===== config.mk =====
export PLATFORM = ihp-sg13g2
export DESIGN_NAME = hit_speed_estimator
export DESIGN_NICKNAME = d
export VERILOG_FILES = /design/src/rtl/game_pkg.sv /design/src/rtl/speed_avg4.sv /design/src/rtl/hit_speed_estimator.sv
export SDC_FILE = /design/constraint.sdc
export NUM_CORES = 1
export LEC_CHECK = 0
export BUFFER_PORTS_ARGS = -buffer_cell sg13g2_buf_4
export CAP_MARGIN = 20
export CORE_MARGIN = 25
export CORE_UTILIZATION = 45
export CTS_BUF_LIST = sg13g2_buf_2
export DETAILED_ROUTE_END_ITERATION = 10
export GPL_TIMING_DRIVEN = 0
export HOLD_SLACK_MARGIN = 0.08
export PLACE_DENSITY_LB_ADDON = 0.3
export SYNTH_ARGS = -nofsm -noshare
export SYNTH_HDL_FRONTEND = slang
export SYNTH_SLANG_ARGS = --single-unit

===== constraint.sdc =====
create_clock -name clk_25MHZ -period 5.07 [get_ports clk_25MHZ]
set_clock_uncertainty 0.2 [all_clocks]
set_input_delay 0.7605 -clock clk_25MHZ [delete_from_list [all_inputs] [get_ports clk_25MHZ]]
set_output_delay 0.7605 -clock clk_25MHZ [all_outputs]
set_load 0.01 [all_outputs]

===== src/rtl/game_pkg.sv =====
// Shared types and constants for the pong hit / speed path.
// Optional feature macro consumed by users of this package: HIT_DIR_GATE_EN.
package game_pkg;

    typedef enum logic {
        ARMED    = 1'b0,
        COOLDOWN = 1'b1
    } hit_state_t;

    localparam int SCREEN_W      = 640;
    localparam int SCREEN_H      = 480;
    localparam int COORD_W       = 10;

    localparam int HIT_RX_DEF    = 24;
    localparam int HIT_RY_DEF    = 24;
    localparam int COOLDOWN_DEF  = 8;
    localparam int MAX_SPEED_DEF = 64;

    // |a - b| through an 11-bit signed intermediate, so no wrap-around.
    function automatic logic [COORD_W-1:0] abs_diff(input logic [COORD_W-1:0] a,
                                                    input logic [COORD_W-1:0] b);
        logic signed [COORD_W:0] t;
        t = $signed({1'b0, a}) - $signed({1'b0, b});
        abs_diff = t[COORD_W] ? COORD_W'(-t) : t[COORD_W-1:0];
    endfunction

endpackage


===== src/rtl/speed_avg4.sv =====
// 4-tap moving average of per-frame displacement. Running sum avoids an
// adder tree; speed_valid rises once four samples are in the window.
module speed_avg4 import game_pkg::*; (
    input  logic               clk_25MHZ,
    input  logic               reset_n,
    input  logic               push,
    input  logic [COORD_W-1:0] d,
    output logic [COORD_W-1:0] avg,
    output logic               speed_valid
);

    logic [3:0][COORD_W-1:0] hist;
    logic [11:0]             sum;
    logic [2:0]              fill;

    // Shift in the new sample, retire the oldest from the running sum.
    always_ff @(posedge clk_25MHZ or negedge reset_n) begin
        if (!reset_n) begin
            hist <= '0;
            sum  <= '0;
            fill <= '0;
        end else if (push) begin
            hist <= {hist[2:0], d};
            sum  <= sum + {2'b00, d} - {2'b00, hist[3]};
            fill <= (fill == 3'd4) ? fill : fill + 3'd1;
        end
    end

    assign avg         = sum[11:2];
    assign speed_valid = (fill == 3'd4);

endmodule


===== src/rtl/hit_speed_estimator.sv =====
// Paddle hit detector and paddle speed estimator for the pong controller.
// Define HIT_DIR_GATE_EN to only accept hits on a ball moving left.
module hit_speed_estimator import game_pkg::*; #(
    parameter int HIT_RX          = HIT_RX_DEF,
    parameter int HIT_RY          = HIT_RY_DEF,
    parameter int COOLDOWN_FRAMES = COOLDOWN_DEF,
    parameter int MAX_SPEED       = MAX_SPEED_DEF
) (
    input  logic               clk_25MHZ,
    input  logic               reset_n,
    input  logic               obj_valid,
    input  logic               obj_found,
    input  logic [COORD_W-1:0] obj_x,
    input  logic [COORD_W-1:0] obj_y,
    input  logic [COORD_W-1:0] ball_x,
    input  logic [COORD_W-1:0] ball_y,
    input  logic               is_ball_moving_left,
    output logic               collision_detected,
    output logic [COORD_W-1:0] estimated_speed,
    output logic               speed_valid
);

    localparam int CW = (COOLDOWN_FRAMES < 2) ? 1 : $clog2(COOLDOWN_FRAMES + 1);
    localparam logic [COORD_W-1:0] RX   = COORD_W'(HIT_RX);
    localparam logic [COORD_W-1:0] RY   = COORD_W'(HIT_RY);
    localparam logic [COORD_W-1:0] MAXS = COORD_W'(MAX_SPEED);
    localparam logic [COORD_W-1:0] ONE  = COORD_W'(1);

    logic [COORD_W-1:0] pos_x, pos_y;
    logic               pos_ok, prev_ok;
    logic [COORD_W:0]   d_sum;
    logic [COORD_W-1:0] d_sat, d_q;
    logic               push_q;
    logic [COORD_W-1:0] avg, avg_clamped;
    logic               in_box, hit;

    hit_state_t         state, state_n;
    logic [CW-1:0]      cnt, cnt_n;
    logic               coll_n;
    logic [COORD_W-1:0] speed_n;

    // Manhattan displacement against the last found centroid, saturated.
    assign d_sum = {1'b0, abs_diff(obj_x, pos_x)} + {1'b0, abs_diff(obj_y, pos_y)};
    assign d_sat = d_sum[COORD_W] ? '1 : d_sum[COORD_W-1:0];

    // Latch centroid, track sample continuity, stage displacement for the averager.
    always_ff @(posedge clk_25MHZ or negedge reset_n) begin
        if (!reset_n) begin
            pos_x   <= '0;
            pos_y   <= '0;
            pos_ok  <= 1'b0;
            prev_ok <= 1'b0;
            push_q  <= 1'b0;
            d_q     <= '0;
        end else begin
            push_q <= obj_valid & obj_found & prev_ok;
            d_q    <= d_sat;
            if (obj_valid) begin
                if (obj_found) begin
                    pos_x   <= obj_x;
                    pos_y   <= obj_y;
                    pos_ok  <= 1'b1;
                    prev_ok <= 1'b1;
                end else begin
                    pos_ok  <= 1'b0;
                    prev_ok <= 1'b0;
                end
            end
        end
    end

    speed_avg4 u_avg (
        .clk_25MHZ   (clk_25MHZ),
        .reset_n     (reset_n),
        .push        (push_q),
        .d           (d_q),
        .avg         (avg),
        .speed_valid (speed_valid)
    );

    assign avg_clamped = (avg < ONE) ? ONE : (avg > MAXS) ? MAXS : avg;

    // Box test uses the registered centroid, so a same-cycle sample lands next cycle.
    assign in_box = pos_ok && (abs_diff(ball_x, pos_x) <= RX) && (abs_diff(ball_y, pos_y) <= RY);
`ifdef HIT_DIR_GATE_EN
    assign hit = in_box & is_ball_moving_left;
`else
    logic unused_dir;
    assign unused_dir = is_ball_moving_left;
    assign hit = in_box;
`endif

    // Next state: fire on hit, then ignore a fixed number of frames.
    always_comb begin
        state_n = state;
        cnt_n   = cnt;
        coll_n  = 1'b0;
        speed_n = estimated_speed;
        case (state)
            ARMED: begin
                if (hit) begin
                    coll_n  = 1'b1;
                    speed_n = speed_valid ? avg_clamped : ONE;
                    state_n = COOLDOWN;
                    cnt_n   = CW'(COOLDOWN_FRAMES);
                end
            end
            COOLDOWN: begin
                if (cnt == '0)     state_n = ARMED;
                else if (obj_valid) cnt_n  = cnt - 1'b1;
            end
            default: state_n = ARMED;
        endcase
    end

    // FSM and output registers.
    always_ff @(posedge clk_25MHZ or negedge reset_n) begin
        if (!reset_n) begin
            state              <= ARMED;
            cnt                <= '0;
            collision_detected <= 1'b0;
            estimated_speed    <= ONE;
        end else begin
            state              <= state_n;
            cnt                <= cnt_n;
            collision_detected <= coll_n;
            estimated_speed    <= speed_n;
        end
    end

endmodule


==> results.yml, run 1 <==
die:
  die_w_um: 237.4
  core_area_um2: 34580
  die-area_um2: 56380
  start_util_pct: 45.72
  die_h_um: 237.4
  n_tap_cell: 0
  rows: 49
  io_pins: 57
cts:
  h-tree-depth: 4
  hold_buffers: 0
  root_buffer: "buf_2"
  clkSinkCount: 100
  clock_path_buffers: 2
  clk_pin_slew_ps: 80
  clk_latency_ps: 360
  cts_setup_buffers: 0
  cts_resized: 0
  numCtsBuffers: 17
  cts_tree: "done"
timing:
  timing.final.crit_share_pct: 68.95
  fmax_mhz: 286.0
  slew_violations: 0
  hold_violations: 0
  worstMarginPinSlew_ps: 363.4
  period_minus_slack_ps: 3496
  drv_fanout: 1
  finalSetupViolations: 0
  slew_headroom_pct: 85.51
  tns_ps: 0
  grt_setup_unrepaired: "false"
setup_path:
  path_buf_inv: 5
  cp-end-kind: "flop"
  path_class: "in -> reg"
  slowest_stage: "nor4_1"
  path_cells: "buf_4 > nand2b_1 > o21ai_1 > and3_1 > o21ai_1 > a221oi_1 > buf_1 > nor3_1 > nor4_1 > a21oi_1 > nor2_1 > mux2_1 > a21oi_1 > and4_1 > buf_1 > buf_2 > buf_1 > mux2_1"
  worstPathArrival_ps: 3540
  crit_family: "simple AND/OR/NAND/NOR gates"
  crit_path_start_kind: "input pin"
  crit_required_ps: 5120
  critical_path.max_fanout: 8
  max_stage_delay_ps: 340
  rrSetupSlack_ps: 1670
  cpMostUsedCell: "buf_1"
routing:
  drtIter0Drc: 484
  drc: 0
  route.vias.total: 8458
  firstDrtPassIters: 5
  wire_per_inst_um: 24.51
  routed_via_density: 6.476
  wl_um: 32010
  postRouteAntennaNets: 0
pwr:
  p_int_w: 0.002371
  ir_drop_v: 0.009944
  clockPowerShare_pct: 6.7
  p_switching_w: 0.001330
  p_sw_share_pct: 35.93
  leakagePower_nw: 1169
  seq_power_share_pct: 41.3
  powerDensity_nw_per_um2: 217.8
  p_comb_share_pct: 51.9
  total_power_w: 0.003702
place:
  port_buffers: 42
  gp_congestion: 0.4973
  dp.final_hpwl_um: 25900
global_routing:
  grt_util_metal2_pct: 19.30
  antenna_found_initial: 0
  grt_use_metal3_pct: 11.78
  top_usage_layer: "Metal2"
  grtUsagemetal4_pct: 0.3205
  grt-ovfl-total: 0
  grt_pass1_wl_um: 51340
  grt_pass1_vias: 8295
  grt_max_degree: 17
  track_usage_pct: 7.642
synth:
  synthTopCellsByCount: "nand2_1, o21ai_1, dfrbpq_1"
  synth_area_um2: 15810
  ys_seq_area_share_pct: 30.99
  synthCells: 1186
  synth-main-ff-cell: "dfrbpq_1"
  yosysWarnings: 1
  synth_seq_cells: 100
  synthTopCellsByArea: "dfrbpq_1, mux2_1, xnor2_1, o21ai_1, nand2_1"
  synth.lib_cells_used.distinct: 35
  synth_top_cell_by_area: "dfrbpq_1"
  synth_top_cell_area_share_pct: 30.99
  synth_most_common_cell: "nand2_1"
  avgSynthCellArea_um2: 13.33
status:
  violations: "max-fanout violations"
  status: "finished, violations left"
flow_run:
  maxCapViolCount: 0
finish:
  syn2layout_area_growth_pct: 7.494
  fin_nets: 1341
  diodes: 0
  layout-drive-gt1-share_pct: 6.891
worst_hold_path:
  worstHoldPathType: "reg -> reg"
==> per-stage QoR <==
stage | instances | setup slack [ps] | instance area (um^2) | utilization (%) | hold WS, ps
after floorplan | 1188 | 1948 | 15830 | - | 60.39
after detailed placement | 1277 | 1203 | 16780 | 48.51 | 75.22
after global routing | 1306 | 1370 | 17000 | 49.14 | 115.9
final | 1306 | 1574 | 17000 | 49.14 | 94.45
after CTS | 1306 | 1613 | 17000 | 49.14 | 97.59
after global placement | 1230 | 1442 | 16430 | 47.52 | 70.79
==> layout by cell type (no fill, tap or decap) <==
cell / Yosys / layout
nor2b_1: 27 / 27
nor2b_2: 3 / 3
nand3_1: 41 / 41
or3_1: 12 / 12
or4_1: 7 / 7
a21oi_1: 81 / 81
o21ai_1: 102 / 102
buf_1: 72 / 119
buf_8: 4 / 4
buf_4: 2 / 44
nand2b_2: 1 / 1
mux2_1: 64 / 64
or2_1: 14 / 14
inv_1: 62 / 74
nor2_1: 82 / 82
a21o_1: 41 / 41
nand3b_1: 6 / 6
and4_1: 6 / 6
nand2b_1: 55 / 55
nor4_1: 19 / 19
buf_2: 17 / 34
and2_1: 25 / 25
nand2_1: 115 / 115
nand4_1: 24 / 24
a221oi_1: 31 / 31
xnor2_1: 67 / 67
dfrbpq_1: 100 / 100
nor3_2: 1 / 1
nor4_2: 2 / 2
xor2_1: 18 / 18
tielo: 1 / 3
nor2_2: 1 / 1
a22oi_1: 22 / 22
and3_1: 11 / 11
nor3_1: 50 / 50
==> state kept, by name, summed over array words and instances, names as in the netlist, 3 cells and up <==
signal / count
u_avg.hist: 40
u_avg.sum: 12
d_q: 10
pos_x: 10
pos_y: 10
estimated_speed: 7
cnt: 4
u_avg.fill: 3
==> layer usage <==
metal   wire length (um)  vias up  share of wire, %
Metal5                 7        -             0.022
Metal4              1323        4               4.1
Metal3             13660      233                43
Metal2             17020     3813                53
Metal1                 -     4408                 -
==> worst paths after layout <==
check,endpoint,depth (start not counted),start
max in group asynchronous,cnt[3],5,reset_n
min in group asynchronous,u_avg.sum[1],2,reset_n
worst min register to register,u_avg.fill[2],1,u_avg.fill[2]
worst max-delay path,estimated_speed[5],18,ball_y[0]
worst max register to register,d_q[0],18,pos_y[6]
worst min-delay path,u_avg.fill[2],1,u_avg.fill[2]
==> layout make-up <==
class | instances | area, um^2
Multi-Input combinational cell | 928 | 9767
Sequential cell | 100 | 4899
Fill cell | 2107 | 17590
Timing Repair Buffer | 89 | 950.7
Buffer | 95 | 800.2
Clock buffer | 17 | 154.2
Clock inverter | 12 | 65.32
Tie cell | 3 | 21.77
Inverter | 62 | 337.5
==> power by group through the flow <==
| stage | Clock [W] | Combinational, W | Sequential, W |
|---|---|---|---|
| final | 0.000250 | 0.00192 | 0.00153 |
| after CTS | 0.000263 | 0.00191 | 0.00153 |
| after global placement | 0 | 0.00184 | 0.00155 |
| after global routing | 0.000291 | 0.00212 | 0.00154 |
| after floorplan | 0 | 0.00155 | 0.00153 |
| after detailed placement | 0 | 0.00190 | 0.00155 |
==> kinds of logic (layout without fill, tap and decap cells) <==
logic type | Yosys count | in the layout | share of synthesized area [%]
other | 1 | 3 | 0.04591
buffers and inverters | 157 | 275 | 7.196
AND/OR/NAND/NOR | 502 | 502 | 28.47
multiplexers | 64 | 64 | 7.345
flip-flops | 100 | 100 | 30.99
AO/OA/AOI/OAI | 277 | 277 | 18.15
XOR/XNOR | 85 | 85 | 7.804
Power figures use the tool's default switching activity.
==> run 2: changes to the inputs <==
clock period = 2.82 ns   (was 5.07 ns; I/O delays follow)
==> results.yml, run 2 (synthesized netlist as in run 1, its figures left out) <==
status:
  status: "finished, violations left"
  violations: "max-fanout violations, negative setup slack"
routing:
  wl_metal3_um: 14040
  routed_via_density: 6.443
  drtIter0Drc: 607
  metal4_length_um: 2125
  wl_um: 34280
  route.vias.total: 9142
  wire_per_inst_um: 24.16
  postRouteAntennaNets: 0
  drc: 0
  firstDrtPassIters: 5
  wl_metal2_um: 18050
die:
  die_w_um: 237.4
  core_area_um2: 34580
  die_h_um: 237.4
  rows: 49
  io_pins: 57
  n_tap_cell: 0
  die-area_um2: 56380
  start_util_pct: 45.72
timing:
  slew_violations: 0
  fmax_mhz: 344.9
  period_minus_slack_ps: 2900
  drv_fanout: 1
  whs_ps: 94.78
  finalSetupViolations: 10
  hold_violations: 0
  timing.final.crit_share_pct: 102.8
  setup_slack_ps: -79.80
  slew_headroom_pct: 87.12
  grt_setup_unrepaired: "true"
  worstMarginPinSlew_ps: 323.0
place:
  dp.final_hpwl_um: 25900
  gp_congestion: 0.4973
  port_buffers: 42
  dpl_cell_area_um2: 16780
finish:
  regMostFlops: "u_avg.hist"
  stdcell_area_um2: 18500
  layout_common_cells: "buf_1, nand2_1, o21ai_1, dfrbpq_1, nor2_1"
  post-route-util_pct: 53.49
  fin_nets: 1454
  layout-drive-gt1-share_pct: 11.98
  fillCellCount: 2046
  syn2layout_area_growth_pct: 17.00
  largest_reg_flops: 40
  diodes: 0
  largestRegisters: "u_avg.hist: 40 flops, u_avg.sum: 12 flops"
  layout_commonest_cell: "buf_1"
global_routing:
  grt-ovfl-total: 0
  antenna_found_initial: 0
  track_usage_pct: 7.901
  grt_max_degree: 17
  grt_pass1_wl_um: 53160
  grt_pass1_vias: 8534
setup_path:
  crit_path_start_kind: "flop"
  path_class: "reg -> reg"
  critical_path.max_fanout: 8
  crit_required_ps: 2870
  cp-end-kind: "flop"
  worstPathArrival_ps: 2950
cts:
  numCtsBuffers: 17
  clock_path_buffers: 2
  root_buffer: "buf_2"
  clk_pin_slew_ps: 80
  cts_tree: "done"
  clkSinkCount: 100
  clk_latency_ps: 360
  h-tree-depth: 4
pwr:
  ir_drop_v: 0.007432
  leakagePower_nw: 1095
  powerDensity_nw_per_um2: 382.3
flow_run:
  maxCapViolCount: 0
worst_hold_path:
  worstHoldPathType: "reg -> reg"
## run 2: changes by cell type in the layout (fill, tap and decap cells not counted), sizes merged
cell,delta
buf,+98
dlygate4sd3,+15
## run 2: repair_timing
item	4_1_cts	5_1_grt
hold buffers	14	1
pin swaps	39	65
setup buffers	45	71
endpoints found under the hold margin	14	1
setup endpoints to repair	24	25
gates cloned	0	0
gates resized for setup	47	58
## run 2: layout make-up
type	count	area, um^2	share of cell area, %
tie cells	3	21.77	0.1177
clock buffers	17	154.2	0.8337
plain buffers	81	707.6	3.825
flip-flops and latches	100	4917	26.58
repair buffers	216	2273	12.29
inverters	62	346.6	1.873
clock inverters	12	65.32	0.3531
multi-input cells	928	10010	54.12
## run 2: routing by layer
metal	up-vias	track usage, %	part of all wire, %
Metal2	4132	20.18	53
Metal1	4641	-	-
Metal5	-	0	0.20
Metal3	361	11.91	41
Metal4	8	0.4534	6.2
## run 2: worst paths after layout
path,from,endpoint,slack (ps),depth (start not counted)
hold / removal,u_avg.fill[2],u_avg.fill[2],90,1
max in group asynchronous,reset_n,cnt[3],1400,5
setup reg to reg,pos_x[0],d_q[8],-80,17
min in group asynchronous,reset_n,u_avg.sum[1],260,2
hold reg to reg,u_avg.fill[2],u_avg.fill[2],90,1
setup / recovery,pos_x[0],d_q[8],-80,17
## run 2: where the power goes
group	internal, W	switching (W)
Combinational	0.00178	0.00207
Sequential	0.00259	0.000179
Clock	0.000131	0.000321
Total	0.00451	0.00257
## run 2: metrics by stage
step	worst slack, ps	power (W)	setup TNS, ps	instances
after floorplan	35.90	0.005528	0	1188
after global placement	-470.8	0.006085	-7685	1230
after detailed placement	-709.2	0.006209	-13120	1277
after CTS	-74.37	0.006832	-577.0	1360
after global routing	-242.6	0.007540	-2596	1419
final	-79.80	0.007072	-660.6	1419
## run 2: worst max-delay path, stage by stage (launching register included)
cell and delay, ps:
dfrbpq_2 220, nor2b_2 100, a221oi_1 250, nor3_2 110, or4_1 240, buf_8 100
and3_1 80, o21ai_1 180, a221oi_1 160, o21ai_1 180, a221oi_1 140, buf_1 90
or4_1 190, a221oi_1 180, or3_1 140, buf_8 80, buf_16 70, nand3_1 70
